$ cat src/rtl/cpu_types_pkg.sv
// Shared CPU datapath types: the machine word and the memory-stage controller states.
package cpu_types_pkg;

  localparam int WORD_W = 32;

  typedef logic [WORD_W-1:0] word_t;

  typedef enum logic [1:0] {
    IDLE = 2'd0,
    REQ  = 2'd1,
    DONE = 2'd2
  } memctl_state_t;

endpackage

$ cat src/rtl/mem_access_ctrl_sat_counter.sv
// Free-running up-counter that sticks at all-ones instead of wrapping.
module sat_counter #(
  parameter int W = 16
) (
  input  logic         clk,
  input  logic         rst_n,
  input  logic         inc_i,
  output logic [W-1:0] count_o
);

  logic [W-1:0] count_q;
  logic [W-1:0] count_d;

  always_comb begin
    count_d = count_q;
    if (inc_i && (count_q != '1)) begin
      count_d = count_q + W'(1);
    end
  end

  always_ff @(posedge clk or negedge rst_n) begin
    if (!rst_n) begin
      count_q <= '0;
    end else begin
      count_q <= count_d;
    end
  end

  assign count_o = count_q;

endmodule

$ cat src/rtl/mem_access_ctrl.sv
// Memory-stage data-access controller: holds one load/store request on the cache
// port until dhit, captures load data and stalls the pipeline meanwhile.
module mem_access_ctrl
  import cpu_types_pkg::*;
#(
  parameter int DATA_W = 32,
  parameter int ADDR_W = 32,
  parameter int CNT_W  = 16
) (
  input  logic              CLK,
  input  logic              nRST,
  input  logic              ren_i,
  input  logic              wen_i,
  input  logic [ADDR_W-1:0] addr_i,
  input  logic [DATA_W-1:0] store_i,
  input  logic              halt_i,
  input  logic              flush,
  input  logic              dhit,
  input  logic [DATA_W-1:0] dmemload,
  output logic              dmemREN,
  output logic              dmemWEN,
  output logic [ADDR_W-1:0] dmemaddr,
  output logic [DATA_W-1:0] dmemstore,
  output logic [DATA_W-1:0] load_o,
  output logic              mem_stall,
  output logic              done_o,
  output logic              halt_o,
  output logic [CNT_W-1:0]  wait_cnt
);

  memctl_state_t     state_q, state_d;
  logic [ADDR_W-1:0] addr_q, addr_d;
  logic [DATA_W-1:0] store_q, store_d;
  logic [DATA_W-1:0] load_q, load_d;
  logic              req_ren_q, req_ren_d;
  logic              req_wen_q, req_wen_d;
  logic              halt_q, halt_d;

  logic access;
  logic in_req;

  assign access = (ren_i | wen_i) & ~flush & ~halt_q;
  assign in_req = (state_q == REQ);

  // A simultaneous ren/wen is latched as a store only; flush only matters before launch.
  always_comb begin
    state_d   = state_q;
    addr_d    = addr_q;
    store_d   = store_q;
    load_d    = load_q;
    req_ren_d = req_ren_q;
    req_wen_d = req_wen_q;
    halt_d    = halt_q;
    case (state_q)
      IDLE: begin
        if (access) begin
          addr_d    = addr_i;
          store_d   = store_i;
          req_wen_d = wen_i;
          req_ren_d = ren_i & ~wen_i;
          state_d   = REQ;
        end else if (halt_i && !flush) begin
          halt_d = 1'b1;
        end
      end
      REQ: begin
        if (dhit) begin
          if (req_ren_q) begin
            load_d = dmemload;
          end
          state_d = DONE;
        end
      end
      DONE:    state_d = IDLE;
      default: state_d = IDLE;
    endcase
  end

  always_ff @(posedge CLK or negedge nRST) begin
    if (!nRST) begin
      state_q   <= IDLE;
      addr_q    <= '0;
      store_q   <= '0;
      load_q    <= '0;
      req_ren_q <= 1'b0;
      req_wen_q <= 1'b0;
      halt_q    <= 1'b0;
    end else begin
      state_q   <= state_d;
      addr_q    <= addr_d;
      store_q   <= store_d;
      load_q    <= load_d;
      req_ren_q <= req_ren_d;
      req_wen_q <= req_wen_d;
      halt_q    <= halt_d;
    end
  end

  // Stall through the whole REQ window so the latches only move on the DONE edge,
  // when load_o already holds the returned data.
  assign mem_stall = in_req | ((state_q == IDLE) & access);
  assign dmemREN   = in_req & req_ren_q;
  assign dmemWEN   = in_req & req_wen_q;
  assign dmemaddr  = addr_q;
  assign dmemstore = store_q;
  assign load_o    = load_q;
  assign done_o    = (state_q == DONE);
  assign halt_o    = halt_q;

  sat_counter #(
    .W(CNT_W)
  ) u_wait_cnt (
    .clk    (CLK),
    .rst_n  (nRST),
    .inc_i  (in_req & ~dhit),
    .count_o(wait_cnt)
  );

endmodule
$ cat config.mk
export PLATFORM = asap7
export DESIGN_NAME = mem_access_ctrl
export DESIGN_NICKNAME = d
export VERILOG_FILES = /design/src/rtl/cpu_types_pkg.sv /design/src/rtl/mem_access_ctrl_sat_counter.sv /design/src/rtl/mem_access_ctrl.sv
export SDC_FILE = /design/constraint.sdc
export NUM_CORES = 1
export LEC_CHECK = 0
export BUFFER_PORTS_ARGS = -buffer_cell BUFx2_ASAP7_75t_R
export CAP_MARGIN = 25
export CORE_ASPECT_RATIO = 1.2
export CORE_MARGIN = 1
export CORE_UTILIZATION = 46
export CORNER = TC
export DETAILED_ROUTE_END_ITERATION = 8
export PLACE_DENSITY = 0.78
export SLEW_MARGIN = 0
export SYNTH_ARGS = -nofsm -noshare
export SYNTH_HDL_FRONTEND = slang
export SYNTH_SLANG_ARGS = --single-unit
$ cat constraint.sdc
# times in ps, capacitances in fF
create_clock -name CLK -period 290 [get_ports CLK]
set_clock_uncertainty 20 [all_clocks]
set_input_delay 14.5 -clock CLK [delete_from_list [all_inputs] [get_ports CLK]]
set_output_delay 14.5 -clock CLK [all_outputs]
set_load 0.5 [all_outputs]
$ cat asap7_excerpts/config.mk
# Some lines of asap7/config.mk
# The design's config.mk overrides what is set with ?=.
export DONT_USE_CELLS          = *x1p*_ASAP7* *xp*_ASAP7*
export DONT_USE_CELLS          += SDF* ICG*
export MIN_ROUTING_LAYER       ?= M2
export MIN_CLK_ROUTING_LAYER   ?= M4
export MAX_ROUTING_LAYER       ?= M7
$ cat asap7_excerpts/tech.lef
# Some lines of asap7/lef/asap7_tech_1x_201209.lef
LAYER M2
  TYPE ROUTING ;
  DIRECTION HORIZONTAL ;
  WIDTH 0.018 ;
  PITCH 0.045 0.036 ;
END M2
LAYER M3
  TYPE ROUTING ;
  DIRECTION VERTICAL ;
  PITCH 0.036 ;
  WIDTH 0.018 ;
END M3
LAYER M4
  TYPE ROUTING ;
  DIRECTION HORIZONTAL ;
  PITCH 0.048 ;
  WIDTH 0.024 ;
END M4
LAYER M5
  TYPE ROUTING ;
  DIRECTION VERTICAL ;
  PITCH 0.048 ;
  WIDTH 0.024 ;
END M5
LAYER M6
  TYPE ROUTING ;
  DIRECTION HORIZONTAL ;
  PITCH 0.064 ;
  WIDTH 0.032 ;
END M6
LAYER M7
  TYPE ROUTING ;
  DIRECTION VERTICAL ;
  PITCH 0.064 ;
  WIDTH 0.032 ;
  TYPE ROUTING ;
  DIRECTION VERTICAL ;
END M7
# Some lines of asap7/lef/asap7sc7p5t_28_R_1x_220121a.lef
SITE asap7sc7p5t
  CLASS CORE ;
  SIZE 0.054 BY 0.270 ;
END asap7sc7p5t
$ cat asap7_excerpts/setRC.tcl
# Some lines of asap7/setRC.tcl
# kohm/um and fF/um, for estimates until the routed wires are extracted.
set_layer_rc -layer M2 -resistance 4.62311E-02 -capacitance 1.84542E-01
set_layer_rc -layer M3 -resistance 3.63251E-02 -capacitance 1.53955E-01
set_layer_rc -layer M4 -resistance 2.03083E-02 -capacitance 1.89434E-01
set_layer_rc -layer M5 -resistance 1.93005E-02 -capacitance 1.71593E-01
set_layer_rc -layer M6 -resistance 1.18619E-02 -capacitance 1.76146E-01
set_layer_rc -layer M7 -resistance 1.25311E-02 -capacitance 1.47030E-01
set_wire_rc -signal -resistance 3.23151E-02 -capacitance 1.73323E-01
set_wire_rc -clock -resistance 5.13971E-02 -capacitance 1.44549E-01
$ cat asap7_excerpts/cells.lib
/* Excerpt of the cell library that the flow read, with its values unchanged. It holds, for a
   selection of cell families, the type with the most total area after synthesis (run 1). Some cells
   of the worst setup path after layout (run 1) are included. Delay tables are given for some arcs
   of that path. Further tables are examples, with their first few index points only. All files have
   the units and conditions of the first. Other cells, attributes and tables are omitted. */
/* asap7/lib/NLDM/asap7sc7p5t_AO_RVT_TT_nldm_211120.lib.gz */
library (asap7sc7p5t_AO_RVT_TT_nldm_211120) {
  delay_model : table_lookup;
  capacitive_load_unit (1,ff);
  leakage_power_unit : "1pW";
  time_unit : "1ps";
  voltage_unit : "1V";
  nom_temperature : 25;
  nom_voltage : 0.7;
  operating_conditions (PVT_0P7V_25C) {
    process : 1;
    temperature : 25;
    voltage : 0.7;
  }
  power_lut_template (power_template_7x7_x1) {
    variable_1 : input_transition_time;
    variable_2 : total_output_net_capacitance;
  }
  cell (AO21x1_ASAP7_75t_R) {
    area : 0.08748;
    leakage_power () {
      value : 121.333;
    }
    pin (Y) {
      direction : output;
      function : "(A1 * A2) + (B)";
      internal_power () {
        related_pin : "B";
        when : "(!A1 * !A2)";
        rise_power (power_template_7x7_x1) {
          index_1 ("5, 10");
          index_2 ("0.72, 1.44");
          values ( \
            "0.101072, 0.105126", \
            "0.096912, 0.100737" \
          );
        }
      }
    }
    pin (A1) {
      direction : input;
      capacitance : 0.556025;
    }
    pin (A2) {
      direction : input;
      capacitance : 0.57002;
    }
    pin (B) {
      direction : input;
      capacitance : 0.570737;
    }
  }
}
/* asap7/lib/NLDM/asap7sc7p5t_INVBUF_RVT_TT_nldm_220122.lib.gz */
library (asap7sc7p5t_INVBUF_RVT_TT_nldm_211120) {
  lu_table_template (delay_template_7x7_x1) {
    variable_1 : input_net_transition;
    variable_2 : total_output_net_capacitance;
  }
  cell (BUFx10_ASAP7_75t_R) {
    area : 0.20412;
    pin (Y) {
      direction : output;
      function : "A";
      timing () {
        related_pin : "A";
        timing_sense : positive_unate;
        timing_type : combinational;
        cell_rise (delay_template_7x7_x1) {
          index_1 ("5, 10, 20, 40, 80, 160, 320");
          index_2 ("5.76, 11.52, 23.04, 46.08, 92.16, 184.32, 368.64");
          values ( \
            "19.7543, 22.9101, 28.3216, 38.2094, 57.3799, 95.3904, 171.286", \
            "21.4268, 24.5801, 29.9864, 39.885, 59.0502, 97.078, 172.979", \
            "24.9886, 28.1147, 33.5254, 43.3769, 62.5371, 100.559, 176.467", \
            "31.2305, 34.4001, 39.7424, 49.6565, 68.8049, 106.845, 182.744", \
            "39.9578, 43.2775, 48.8141, 58.7507, 77.9199, 115.952, 191.761", \
            "51.815, 55.4452, 61.2113, 71.3263, 90.4453, 128.637, 204.205", \
            "66.8494, 71.0219, 77.3301, 87.8187, 106.78, 144.551, 220.366" \
          );
        }
      }
    }
    pin (A) {
      direction : input;
      capacitance : 1.20694;
    }
  }
}
/* asap7/lib/NLDM/asap7sc7p5t_SEQ_RVT_TT_nldm_220123.lib */
library (asap7sc7p5t_SEQ_RVT_TT_nldm_220123) {
  lu_table_template (delay_template_7x7) {
    variable_1 : input_net_transition;
    variable_2 : total_output_net_capacitance;
  }
  power_lut_template (passive_power_template_7x1) {
    variable_1 : input_transition_time;
  }
  cell (DFFASRHQNx1_ASAP7_75t_R) {
    area : 0.37908;
    leakage_power () {
      value : 288.555;
    }
    pin (QN) {
      direction : output;
      function : "IQN";
      timing () {
        related_pin : "CLK";
        timing_sense : non_unate;
        timing_type : rising_edge;
        cell_rise (delay_template_7x7) {
          index_1 ("5, 10, 20, 40, 80, 160, 320");
          index_2 ("0.72, 1.44, 2.88, 5.76, 11.52, 23.04, 46.08");
          values ( \
            "51.286, 56.4726, 65.0016, 79.1087, 103.387, 149.391, 240.437", \
            "53.0107, 58.1956, 66.7304, 80.8384, 105.117, 151.12, 242.151", \
            "56.3661, 61.5683, 70.0939, 84.197, 108.496, 154.343, 245.679", \
            "61.9452, 67.1315, 75.668, 89.7751, 114.05, 160.054, 251.087", \
            "69.8395, 75.034, 83.5705, 97.6775, 121.97, 167.944, 259.157", \
            "80.5917, 85.7686, 94.3048, 108.414, 132.658, 178.637, 269.669", \
            "94.6007, 99.7828, 108.309, 122.414, 146.703, 192.672, 283.54" \
          );
        }
      }
    }
    pin (CLK) {
      direction : input;
      capacitance : 0.462899;
      internal_power () {
        when : "(!D * !RESETN * !SETN * !QN)";
        rise_power (passive_power_template_7x1) {
          index_1 ("5, 10, 20");
          values ( \
            "0.267014, 0.264108, 0.259228" \
          );
        }
      }
    }
    pin (D) {
      direction : input;
      capacitance : 0.561679;
    }
    pin (RESETN) {
      direction : input;
      capacitance : 0.73979;
    }
    pin (SETN) {
      direction : input;
      capacitance : 1.07945;
    }
    ff (IQN,IQNN) {
      clear : "!SETN";
      clocked_on : "CLK";
      next_state : "!D";
      preset : "!RESETN";
    }
  }
}
/* asap7/lib/NLDM/asap7sc7p5t_SIMPLE_RVT_TT_nldm_211120.lib.gz */
library (asap7sc7p5t_SIMPLE_RVT_TT_nldm_211120) {
  lu_table_template (delay_template_7x7_x1) {
    variable_1 : input_net_transition;
    variable_2 : total_output_net_capacitance;
  }
  cell (AND2x2_ASAP7_75t_R) {
    area : 0.08748;
    leakage_power () {
      value : 149.786;
    }
    pin (Y) {
      direction : output;
      function : "(A * B)";
      timing () {
        related_pin : "B";
        timing_sense : positive_unate;
        timing_type : combinational;
        cell_rise (delay_template_7x7_x1) {
          index_1 ("5, 10, 20, 40, 80, 160, 320");
          index_2 ("1.44, 2.88, 5.76, 11.52, 23.04, 46.08, 92.16");
          values ( \
            "19.3874, 22.9997, 29.2926, 41.028, 63.9819, 109.645, 200.823", \
            "21.042, 24.6474, 30.9179, 42.684, 65.5665, 111.298, 202.421", \
            "24.0901, 27.6689, 33.958, 45.7099, 68.6626, 114.338, 205.529", \
            "29.1856, 32.8519, 39.2134, 50.9233, 73.883, 119.549, 210.757", \
            "35.9253, 39.6315, 46.0417, 57.8838, 80.9535, 126.654, 217.862", \
            "44.7857, 48.6958, 55.1477, 66.9493, 90.0904, 136.087, 227.247", \
            "55.5272, 59.9823, 66.7524, 78.5316, 101.355, 147.208, 238.648" \
          );
        }
      }
    }
    pin (A) {
      direction : input;
      capacitance : 0.483326;
    }
    pin (B) {
      direction : input;
      capacitance : 0.526322;
    }
  }
}
---- Cells and area after synthesis (run 1), for the excerpt's cell types ----
cells by type
  cell type                      number  area (um^2)
  DFFASRHQNx1                    117     44.352
  AO21x1                         99      8.661
  AND2x2                         65      5.686
  types not in the excerpt (26)  241     17.860
  total                          522     76.560

---- Cell delays on the worst setup path of the routed design (run 1) ----
With extracted wires. A load is pins plus wire; the timer also models wire resistance, so a delay can differ from the table's value at that load.
start of the path
  kind .................................... reg-to-reg
  launch clock arrival .................... 82.2 ps
arc by arc
  cell type    arc      edges       input wire delay (ps)  input slew (ps)  fanout  load capacitance (fF)  arc delay (ps)
  DFFASRHQNx1  CLK->QN  rise->rise  0.0                    14.4             2       2.12                   63.7
  BUFx3        A->Y     rise->rise  0.2                    33.0             7       6.56                   31.2
  AND4x1       A->Y     rise->rise  0.6                    24.6             2       2.00                   38.2
  BUFx10       A->Y     rise->rise  0.1                    26.1             51      36.73                  35.2
  AND2x2       B->Y     rise->rise  12.3                   58.0             1       0.65                   30.2
  BUFx2        A->Y     rise->rise  0.1                    9.9              1       0.85                   17.5
  AO21x1       B->Y     rise->rise  0.1                    8.1              1       1.47                   18.0
end of the path
  arrival ................................. 329.7 ps
  data required time ...................... 330.7 ps
  path slack .............................. 1.0 ps

==> run metrics, run 1 <==
RSZ-0062 raised after global routing true; WS Path Type flip-flop to flip-flop; Worst setup EP type flip-flop; Filler Cell Count about 570; Worst EP arrival about 330 ps; fin util between 80% and 90%; Rows 52; Unique masters post-synth 29; status completed; worst relative slew slack 50.5%; vias post-DR between 8000 and 9000; cell taking the most area after synthesis DFFASRHQNx1; max cap viols 0; RD Place Congestion between 0.5 and 0.6; Post-DRT Antenna Nets 0; worst slew pin tran between 150 and 200 ps; clock tree buffer depth 2; fin crit share 99.7%; synth cell count leaders INVx1 (118), DFFASRHQNx1 (117), AO21x1 (99); clock sink total ~120; number of synthesized register bits between 100 and 150; synthesis-to-layout area growth 80.5%; fin nets between 1000 and 1500; Final Hold Vio Count 0; syn avg cell area between 0.1 and 0.15 um^2; Yosys warnings 1; Root Buffer BUFx4; Setup Viol. Count Final 0; Worst-path clk slew approximately 14 ps; antenna fix cells 0; worst-path maximum fanout slightly above 50; Syn Inst Count 522; post-synth top area share between 50 and 60%; largest net degree at the start of global routing between 50 and 60; total power 2500 uW; global-route wire length before repair around 3200 um; startpoint types flip-flop; WL M4 310 um; leakage around 0.11 uW; final worst slack ~1.0 ps; IO Pins 220; M3 WL 1550 um; via/cell ratio around 5.9; core area about 160 um^2; hold_sp dmemload[4]; CTS tree built; number of CTS-inserted buffers 17; Critical Path RT approximately 330 ps; share of layout cells above drive strength 1 59.9%; hold depth 6; Area contributors post-synth DFFASRHQNx1 (58%), AO21x1 (11%), AND2x2 (7.4%); Reg-to-Reg Start state_q[1]$_DFFE_PN0P_; worst setup path start state_q[1]$_DFFE_PN0P_; Die Wd between 10 and 15 um; Synth Flop Type DFFASRHQNx1; Die Ht 16.1 um; Hold Crit Class input pin to flip-flop; Seq/Total Area, Yosys slightly below 60%; M2 wire length about 760 um; TritonRoute pass-1 iters 4; WL/cell between 1.5 and 2 um; power per cell area ~18000 nW/um^2; grt ovf 0; clock latency on the worst-skew pair 82 ps; final wirelength between 2000 and 3000 um; Mapped Area approximately 77 um^2; fin crit period ~290 ps; vias in the first global route approximately 6700; Max Fclk 3460 MHz; cells on worst reg2reg path 6; initial core utilization a little under half; most frequent cell after synthesis INVx1; dpl ws roughly 14 ps; DRC violations left 0; Slew Limit Fails 0; VDD IR max ~5.8 mV; HPWL Detailed ~1300 um; Die ar. ~220 um^2; drt initial violations 159; gr usage total a little under an eighth; ys async rst share 100%; H-tree depth 4; port buffer count ~220
==> area by class of cell <==
type | count | area [um^2] | share of cell area, %
tie cells | 117 | 5.12 | 3.70
clock buffers | 24 | 4.77 | 3.45
multi-input cells | 261 | 25.1 | 18.2
well taps | 104 | 3.03 | 2.19
clock inverters | 8 | 0.685 | 0.496
repair buffers | 672 | 49.9 | 36.1
inverters | 119 | 5.22 | 3.78
flip-flops and latches | 117 | 44.4 | 32.1
==> per-stage QoR <==
| step | hold slack, ps | setup TNS (ps) | instances | cell area (um^2) |
|---|---|---|---|---|
| after floorplan | -26.7 | 0 | 638 | 81.6 |
| after global placement | 16.5 | 0 | 958 | 101 |
| after detailed placement | 15.4 | 0 | 958 | 101 |
| after CTS | -52.3 | -12.0 | 1195 | 121 |
| after global routing | -0.0430 | -31.3 | 1422 | 138 |
| final | 3.68 | 0 | 1422 | 138 |
==> power by group <==
group / switching, uW / internal (uW)
Combinational: 444 / 598
Clock: 210 / 351
Sequential: 116 / 786
Total: 770 / 1730
==> placed cells by master (no fill, tap or decap), types with 4 or more instances in the layout <==
master and n:
DFFASRHQNx1 117, OR5x1 4, OA21x2 5, XNOR2x2 4, TIEHIx1 117, BUFx3 20
INVx1 118, NOR2x1 34, AND2x2 65, XNOR2x1 7, OR3x1 7, AOI211x1 4
BUFx2 644, BUFx10 24, AND3x1 5, AO21x1 99, BUFx6f 4, OR2x2 5
==> kinds of logic after synthesis <==
| family | share of synthesized area, % |
|---|---|
| buffers and inverters | 9.37 |
| AND/OR/NAND/NOR | 16.4 |
| flip-flops | 57.9 |
| AO/OA/AOI/OAI | 13.8 |
| XOR/XNOR | 2.44 |
| other | 0.0571 |
==> final timing paths <==
path,end,slack [ps]
max reg2reg,dmemaddr[27]$_DFFE_PN0P_,1
min reg2reg,u_wait_cnt.count_o[9]$_DFFE_PN0P_,47
max,dmemaddr[27]$_DFFE_PN0P_,1
min in group asynchronous,dmemaddr[20]$_DFFE_PN0P_,16
min,load_o[4]$_DFFE_PN0P_,4
max in group asynchronous,dmemstore[16]$_DFFE_PN0P_,149
==> state kept, by name, summed over array words and instances, names as in the netlist <==
signal / flops
u_wait_cnt.count_o: 16
load_o: 32
req_ren_q: 1
dmemstore: 32
state_q: 2
dmemaddr: 32
halt_o: 1
req_wen_q: 1
==> critical path: stages, from the launching register on <==
cell and delay (ps):
DFFASRHQNx1 64, BUFx3 31, AND4x1 38, BUFx10 35, AND2x2 30, BUFx2 18, AO21x1 18
==> per-layer routing <==
metal	vias to the layer above	global-route usage, %	share of wire [%]
M5	0	5.18	6.3
M4	178	4.24	11
M3	791	24.8	55
M6	0	0	0
M7	-	0	0
M1	3034	-	-
M2	4402	21.3	27
==> what timing repair did <==
item / 4_1_cts / 5_1_grt
gates resized for setup: 3 / 10
setup endpoints to repair: 1 / 25
pin swaps: 1 / 3
gates cloned: 1 / 0
setup buffers: 4 / 0
hold buffers: 200 / 228
hold endpoints to repair: 226 / 89
No activity file was read; power rests on OpenSTA's default activity.
==> run 2, diff against run 1 <==
- CORE_UTILIZATION: 46 -> 51
- PLACE_DENSITY: 0.78 -> 0.82
- clock period: 290 -> 330 ps (I/O delays scaled with it)
==> run 2 against run 1 <==
Effect of this change:
- the flow now finishes with violations (max-slew violations)
- sequential power shrank 11%
- critical path type unchanged
- clock power shrank 16%
- largest power group unchanged
- worst hold slack lost 2.4 ps
- critical path depth grew 2
- total power shrank 14%
- via count is essentially flat
==> run metrics, run 2 (synthesized netlist as in run 1, its figures left out) <==
vias in the first global route 6991 (was 6724); drt initial violations 109 (was 159); RD Place Congestion 0.567 (was 0.562); Filler Cell Count 446 (was 574); clock latency on the worst-skew pair 84 ps (was 82 ps); power per cell area 16500 nW/um^2 (was 18100 nW/um^2); synthesis-to-layout area growth 71.2% (was 80.5%); Largest stage delay, worst path 64 ps (about the same); status finished with violations (was completed); vias post-DR 8413 (was 8405); Die ar. 203 um^2 (was 222 um^2); fin nets 1321 (was 1408); H-tree depth 4 (unchanged); setup TNS 0 ps (unchanged); DRC violations left 0 (unchanged); clock sink total 117 (unchanged); max cap viols 0 (unchanged); combinational cell fraction of total power 41.2% (was 41.6%); gr usage total 13.8% (was 11.4%); total power 2160 uW (was 2500 uW); failing checks max-slew violations; Die Wd 13.2 um (was 13.8 um); final wirelength 2970 um (was 2790 um); core area 147 um^2 (was 165 um^2); IO Pins 220 (unchanged); Worst-path clk slew 16 ps (was 14 ps); CP delay by family, top buffers and inverters (unchanged); initial core utilization 52.0% (was 46.5%); worst slew pin tran 323 ps (was 158 ps); CTS tree built (unchanged); fin crit share 99.1% (was 99.7%); Worst setup EP type flip-flop (unchanged); grt ovf 0 (unchanged); switching power 708 uW (was 770 uW); crit path buf inv count 5 (was 3); WS Path Type flip-flop to flip-flop (unchanged); internal power 1460 uW (was 1730 uW); Slew Limit Fails 11 (was 0); VDD IR max 10.5 mV (was 5.76 mV); commonest non-fill, non-tap cell in the layout BUFx2 (unchanged); crit-path cells BUFx3, BUFx3, AND4x1, BUFx10, AND2x2, BUFx2, AO21x1, BUFx2 (was BUFx3, AND4x1, BUFx10, AND2x2, BUFx2, AO21x1); Root Buffer BUFx4 (unchanged); antenna fix cells 0 (unchanged); hold_sp addr_i[26] (was dmemload[4]); commonest non-fill, non-tap cells in the layout BUFx2 (566), INVx1 (117), DFFASRHQNx1 (117), TIEHIx1 (117), AO21x1 (99) (was BUFx2 (644), INVx1 (118), DFFASRHQNx1 (117), TIEHIx1 (117), AO21x1 (99)); Post-DRT Antenna Nets 0 (unchanged); number of CTS-inserted buffers 17 (unchanged); WL/cell 2.24 um (was 1.96 um); dpl ws 28.6 ps (was 13.6 ps); Rows 49 (was 52); port buffer count 219 (unchanged); worst relative slew slack -0.947% (was 50.5%); Reg-to-Reg Start state_q[1]$_DFFE_PN0P_ (unchanged); Setup Viol. Count Final 0 (unchanged); HPWL Detailed 1300 um (about the same); Die Ht 15.4 um (was 16.1 um); Critical Path RT 375 ps (was 331 ps); register share of total power 37.2% (was 36.0%); clock share of power 21.6% (was 22.4%); Final Hold Vio Count 0 (unchanged); r2r setup slk 3 ps (was 1 ps); Worst path slowest cell DFFASRHQNx1 (unchanged); fin crit period 327 ps (was 289 ps); startpoint types flip-flop (unchanged); final worst slack 2.88 ps (was 1.01 ps); largest net degree at the start of global routing 118 (was 52); clock tree buffer depth 2 (unchanged); worst-path maximum fanout 56 (was 51); hold depth 6 (unchanged); share of layout cells above drive strength 1 57.0% (was 59.9%); reg2reg end dmemstore[20]$_DFFE_PN0P_ (was dmemaddr[27]$_DFFE_PN0P_); Max Fclk 3060 MHz (was 3460 MHz); Net Sw Frac 32.7% (was 30.7%); TritonRoute pass-1 iters 4 (unchanged); cells on worst reg2reg path 8 (was 6); Hold Path End dmemaddr[26]$_DFFE_PN0P_ (was load_o[4]$_DFFE_PN0P_); Worst EP arrival 372 ps (was 330 ps); leakage 0.104 uW (was 0.111 uW); via/cell ratio 6.33 (was 5.91); Hold Crit Class input pin to flip-flop (unchanged); global-route wire length before repair 3540 um (was 3220 um)
run 2: metal layers:
layer / GRT usage (%) / vias to the layer above / wire [um]
M3: 30.6 / 993 / 1590
M6: 0 / 0 / 2
M7: 0 / - / 0
M2: 25.6 / 4353 / 743
M1: - / 2862 / -
M5: 7.00 / 2 / 233
M4: 4.11 / 203 / 402
run 2: final cells by class:
class | instances | area (um^2) | share of cell area, %
clock buffer | 22 | 4.17 | 3.18
clock inverter | 10 | 0.860 | 0.656
inverter | 119 | 5.23 | 3.99
multi-input combinational | 261 | 25.0 | 19.1
sequential | 117 | 44.4 | 33.8
tap | 98 | 2.86 | 2.18
tie | 117 | 5.12 | 3.90
timing repair buffer | 585 | 43.5 | 33.2
run 2: how the worst max path moves through the flow:
stage	cells past startpoint	end	from	slack (ps)
4_1_cts	5	mem_stall	state_q[0]$_DFFE_PN0P_	2
6_report	8	dmemstore[20]$_DFFE_PN0P_	state_q[1]$_DFFE_PN0P_	3
2_1_floorplan	4	u_wait_cnt.count_o[14]$_DFFE_PN0P_	u_wait_cnt.count_o[0]$_DFFE_PN0P_	48
3_3_place_gp	5	mem_stall	state_q[1]$_DFFE_PN0P_	33
5_1_grt	8	dmemstore[20]$_DFFE_PN0P_	state_q[1]$_DFFE_PN0P_	-0.6
3_5_place_dp	5	mem_stall	state_q[1]$_DFFE_PN0P_	29
run 2: tightest hold or removal path, cell delays in order:
cell    delay [ps]
BUFx2           15
BUFx2           17
BUFx2           17
AND2x2          19
BUFx2           18
AO21x1          17
run 2: power groups by stage:
stage	Sequential (uW)	Clock, uW	Combinational, uW
after global placement	790	0	671
after detailed placement	794	0	678
final	805	468	892
after floorplan	786	0	382
after global routing	809	478	923
after CTS	785	458	792
run 2: what timing repair did:
action,4_1_cts,5_1_grt
hold buffers,196,152
endpoints found under the setup margin,1,1
cloned,1,1
hold endpoints to repair,224,83
setup buffers,2,5
pin swaps,1,1
run 2: metrics by stage:
step | std cells | instance area, um^2 | hold WS (ps) | util (%)
after floorplan | 638 | 81.6 | -24.7 | -
final | 1329 | 131 | 1.27 | 89.1
after global routing | 1329 | 131 | -0.188 | 89.1
after CTS | 1171 | 119 | -49.1 | 81.1
after global placement | 940 | 99.6 | 21.2 | 67.7
after detailed placement | 940 | 99.6 | 21.3 | 67.7
==> run 3, diff against run 2 <==
- CORE_UTILIZATION: 51 -> 52
- SYNTH_HIERARCHICAL: unset -> 1
- SYNTH_MINIMUM_KEEP_SIZE: unset -> 0
==> run 3 against run 2 <==
Effect of this change:
- the run ends with negative setup slack unresolved
- sequential cell count did not move
- total power fell by 5.3%
- non-clock buffer count fell by 38
- fmax fell by 2.9%
- clock-buffer cell count did not move
- synthesized cell count rose by 4.6%
- sequential power fell by 6.2%
- register-to-register slack improved by 9 ps
- wire length fell by 6.5%
- synthesized area rose by 6.7%
- sequential share of layout area barely moved
- utilization fell by 4.0 points
- critical path type is now flip-flop to output port
- critical endpoint is now dmemREN
==> run metrics, run 3 <==
status finished with violations (unchanged); failing checks negative setup slack (was max-slew violations); Die Ht 15.7 um (was 15.4 um); Die Wd 13.4 um (was 13.2 um); clock tree buffer depth 2 (unchanged); WS Path Type flip-flop to output port (was flip-flop to flip-flop); synth cell count leaders INVx1 (119), DFFASRHQNx1 (117), OA21x2 (68) (was INVx1 (118), DFFASRHQNx1 (117), AO21x1 (99)); post-synthesis simple-gate area fraction 18.7% (was 16.4%); share of layout cells above drive strength 1 55.4% (was 57.0%); Reg-to-Reg Start state_q[1]$_DFFE_PN0P_ (unchanged); Max Fclk 2970 MHz (was 3060 MHz); drt initial violations 194 (was 109); cells on worst reg2reg path 6 (was 8); Final Hold Vio Count 0 (unchanged); final worst slack -6.80 ps (was 2.88 ps); port buffer count 219 (unchanged); initial core utilization 53.1% (was 52.0%); Setup Viol. Count Final 3 (was 0); TritonRoute pass-1 iters 4 (unchanged); Unique masters post-synth 25 (was 29); register share of total power 36.8% (was 37.2%); Slew Limit Fails 0 (was 11); Max Used Layer M5 (was M6); worst setup path start state_q[0]$_DFFE_PN0P_ (was state_q[1]$_DFFE_PN0P_); Post-DRT Antenna Nets 0 (unchanged); vias post-DR 8727 (was 8413); IO Pins 220 (unchanged); fin crit period 337 ps (was 327 ps); Syn Inst Count 546 (was 522); power per cell area 15700 nW/um^2 (was 16500 nW/um^2); fin crit share 102% (was 99.1%); area taken by multi-input logic gates 27.5 um^2 (was 25.0 um^2); DP Area 103 um^2 (was 99.6 um^2); post-synthesis compound-gate area fraction 13.2% (was 13.8%); most frequent cell after synthesis INVx1 (unchanged); cell taking the most area after synthesis DFFASRHQNx1 (unchanged); number of synthesized register bits 117 (unchanged); hold depth 4 (was 6); Root Buffer BUFx4 (unchanged); Critical Path RT 294 ps (was 375 ps); RD Place Congestion 0.576 (was 0.567); Mapped Area 81.7 um^2 (was 76.6 um^2); number of CTS-inserted buffers 17 (unchanged); via/cell ratio 6.78 (was 6.33); WL/cell 2.16 um (was 2.24 um); max cap viols 0 (unchanged); hold_sp dhit (was addr_i[26]); startpoint types flip-flop (unchanged); reg2reg end u_wait_cnt/count_o[5]$_DFFE_PN0P_ (was dmemstore[20]$_DFFE_PN0P_); commonest non-fill, non-tap cells in the layout BUFx2 (524), INVx1 (119), DFFASRHQNx1 (117), TIEHIx1 (117), OA21x2 (68) (was BUFx2 (566), INVx1 (117), DFFASRHQNx1 (117), TIEHIx1 (117), AO21x1 (99)); Net Sw Frac 31.7% (was 32.7%); clock latency on the worst-skew pair 83 ps (was 84 ps); r2r setup slk 12 ps (was 3 ps); internal power 1400 uW (was 1460 uW); Die ar. 211 um^2 (was 203 um^2); Hold Crit Class input pin to flip-flop (unchanged); switching power 650 uW (was 708 uW); synthesis-to-layout area growth 60.2% (was 71.2%); Hold Path End state_q[1]$_DFFE_PN0P_ (was dmemaddr[26]$_DFFE_PN0P_); clock sink total 117 (unchanged); Yosys warnings 33 (was 1); M2 wire length 762 um (was 743 um); Seq/Total Area, Yosys 54.3% (was 57.9%); Final Instance Area 131 um^2 (about the same); worst relative slew slack 41.4% (was -0.947%); dpl ws 30.0 ps (was 28.6 ps); setup TNS -14.4 ps (was 0 ps); worst-path maximum fanout 101 (was 56); leakage 0.104 uW (about the same); fin nets 1277 (was 1321); VDD IR max 6.09 mV (was 10.5 mV); gr usage total 13.8% (about the same); core area 154 um^2 (was 147 um^2); vias in the first global route 7486 (was 6991); Worst setup EP type output port (was flip-flop); Register Area 44.4 um^2 (unchanged); Filler Cell Count 516 (was 446); clock share of power 22.7% (was 21.6%); antenna fix cells 0 (unchanged); HPWL Detailed 1420 um (was 1300 um); syn avg cell area 0.150 um^2 (was 0.147 um^2); largest net degree at the start of global routing 102 (was 118); XOR/XNOR share of the synthesized area 1.84% (was 2.44%); final wirelength 2780 um (was 2970 um); DRC violations left 0 (unchanged); grt ovf 0 (unchanged); post-synthesis adder-cell area fraction 0% (unchanged); worst slew pin tran 188 ps (was 323 ps); post-synth top area share 54.3% (was 57.9%); Rows 50 (was 49); ys async rst share 100% (unchanged); total power 2050 uW (was 2160 uW); fin util 85.1% (was 89.1%); Area contributors post-synth DFFASRHQNx1 (54%), OR5x1 (9.3%), OA21x2 (8.5%) (was DFFASRHQNx1 (58%), AO21x1 (11%), AND2x2 (7.4%)); CTS tree built (unchanged); commonest non-fill, non-tap cell in the layout BUFx2 (unchanged); M3 WL 1470 um (was 1590 um); global-route wire length before repair 3710 um (was 3540 um); combinational cell fraction of total power 40.5% (was 41.2%); largest family of logic cells by synthesized area simple AND/OR/NAND/NOR gates (unchanged); WL M4 411 um (was 402 um); Synth Flop Type DFFASRHQNx1 (unchanged); Worst EP arrival 300 ps (was 372 ps); Worst-path clk slew 14 ps (was 16 ps); H-tree depth 4 (unchanged)
## run 3: changes by cell type after synthesis, sizes merged, moves of 4 or more
| cell | delta |
|---|---|
| AND2 | -63 |
| AND5 | +33 |
| AO21 | -62 |
| AOI211 | -4 |
| BUF | +29 |
| NOR2 | -31 |
| OA21 | +63 |
| OR2 | -4 |
| OR4 | +7 |
| OR5 | +59 |
## run 3: area by class of cell
class | count | area share (%)
clock buffers | 22 | 3.26
repair buffers | 547 | 31.0
flip-flops and latches | 117 | 33.9
tie cells | 117 | 3.91
clock inverters | 10 | 0.646
inverters | 120 | 4.02
well taps | 100 | 2.23
multi-input cells | 254 | 21.0
## run 3: worst max path at each step
stage	endpoint	slack [ps]	depth (start not counted)
floorplan	u_wait_cnt/count_o[5]$_DFFE_PN0P_	4	7
finish	dmemREN	-7	4
detailed placement	u_wait_cnt/count_o[10]$_DFFE_PN0P_	30	6
global route	dmemWEN	-3	4
CTS	mem_stall	3	5
global placement	u_wait_cnt/count_o[10]$_DFFE_PN0P_	35	6
## run 3: kinds of logic after synthesis
group           count (synthesis)
buf+inv                       173
flops                         117
compound gates                110
other cells                     2
simple gates                  135
xor+xnor                        9
## run 3: critical path: stages (launching register included)
cell	delay (ps)
DFFASRHQNx1	65
INVx2	20
BUFx12f	30
AND3x1	39
BUFx2	19
## run 3: stage by stage
step / hold slack (ps) / instances
2_1_floorplan: -24.7 / 661
5_1_grt: -0.360 / 1287
6_report: 1.18 / 1287
3_5_place_dp: 15.1 / 944
3_3_place_gp: 15.6 / 944
4_1_cts: -35.1 / 1174
## run 3: power by group through the flow
| stage | Combinational, uW | Sequential, uW | Clock [uW] |
|---|---|---|---|
| floorplan | 448 | 752 | 0 |
| global placement | 712 | 755 | 0 |
| detailed placement | 721 | 758 | 0 |
| CTS | 772 | 750 | 461 |
| global route | 863 | 761 | 478 |
| finish | 831 | 755 | 465 |
## run 3: metal layers
| metal | track usage (%) | up-vias |
|---|---|---|
| M4 | 5.62 | 156 |
| M1 | - | 3053 |
| M6 | 0 | 0 |
| M3 | 29.3 | 1023 |
| M2 | 27.9 | 4495 |
| M7 | 0 | - |
| M5 | 4.58 | 0 |
## run 3: what timing repair did
action,4_1_cts,5_1_grt
hold endpoints to repair,219,44
cloned,1,2
hold buffers,196,109
setup endpoints to repair,1,3
resized for setup,7,3
setup buffers,1,2
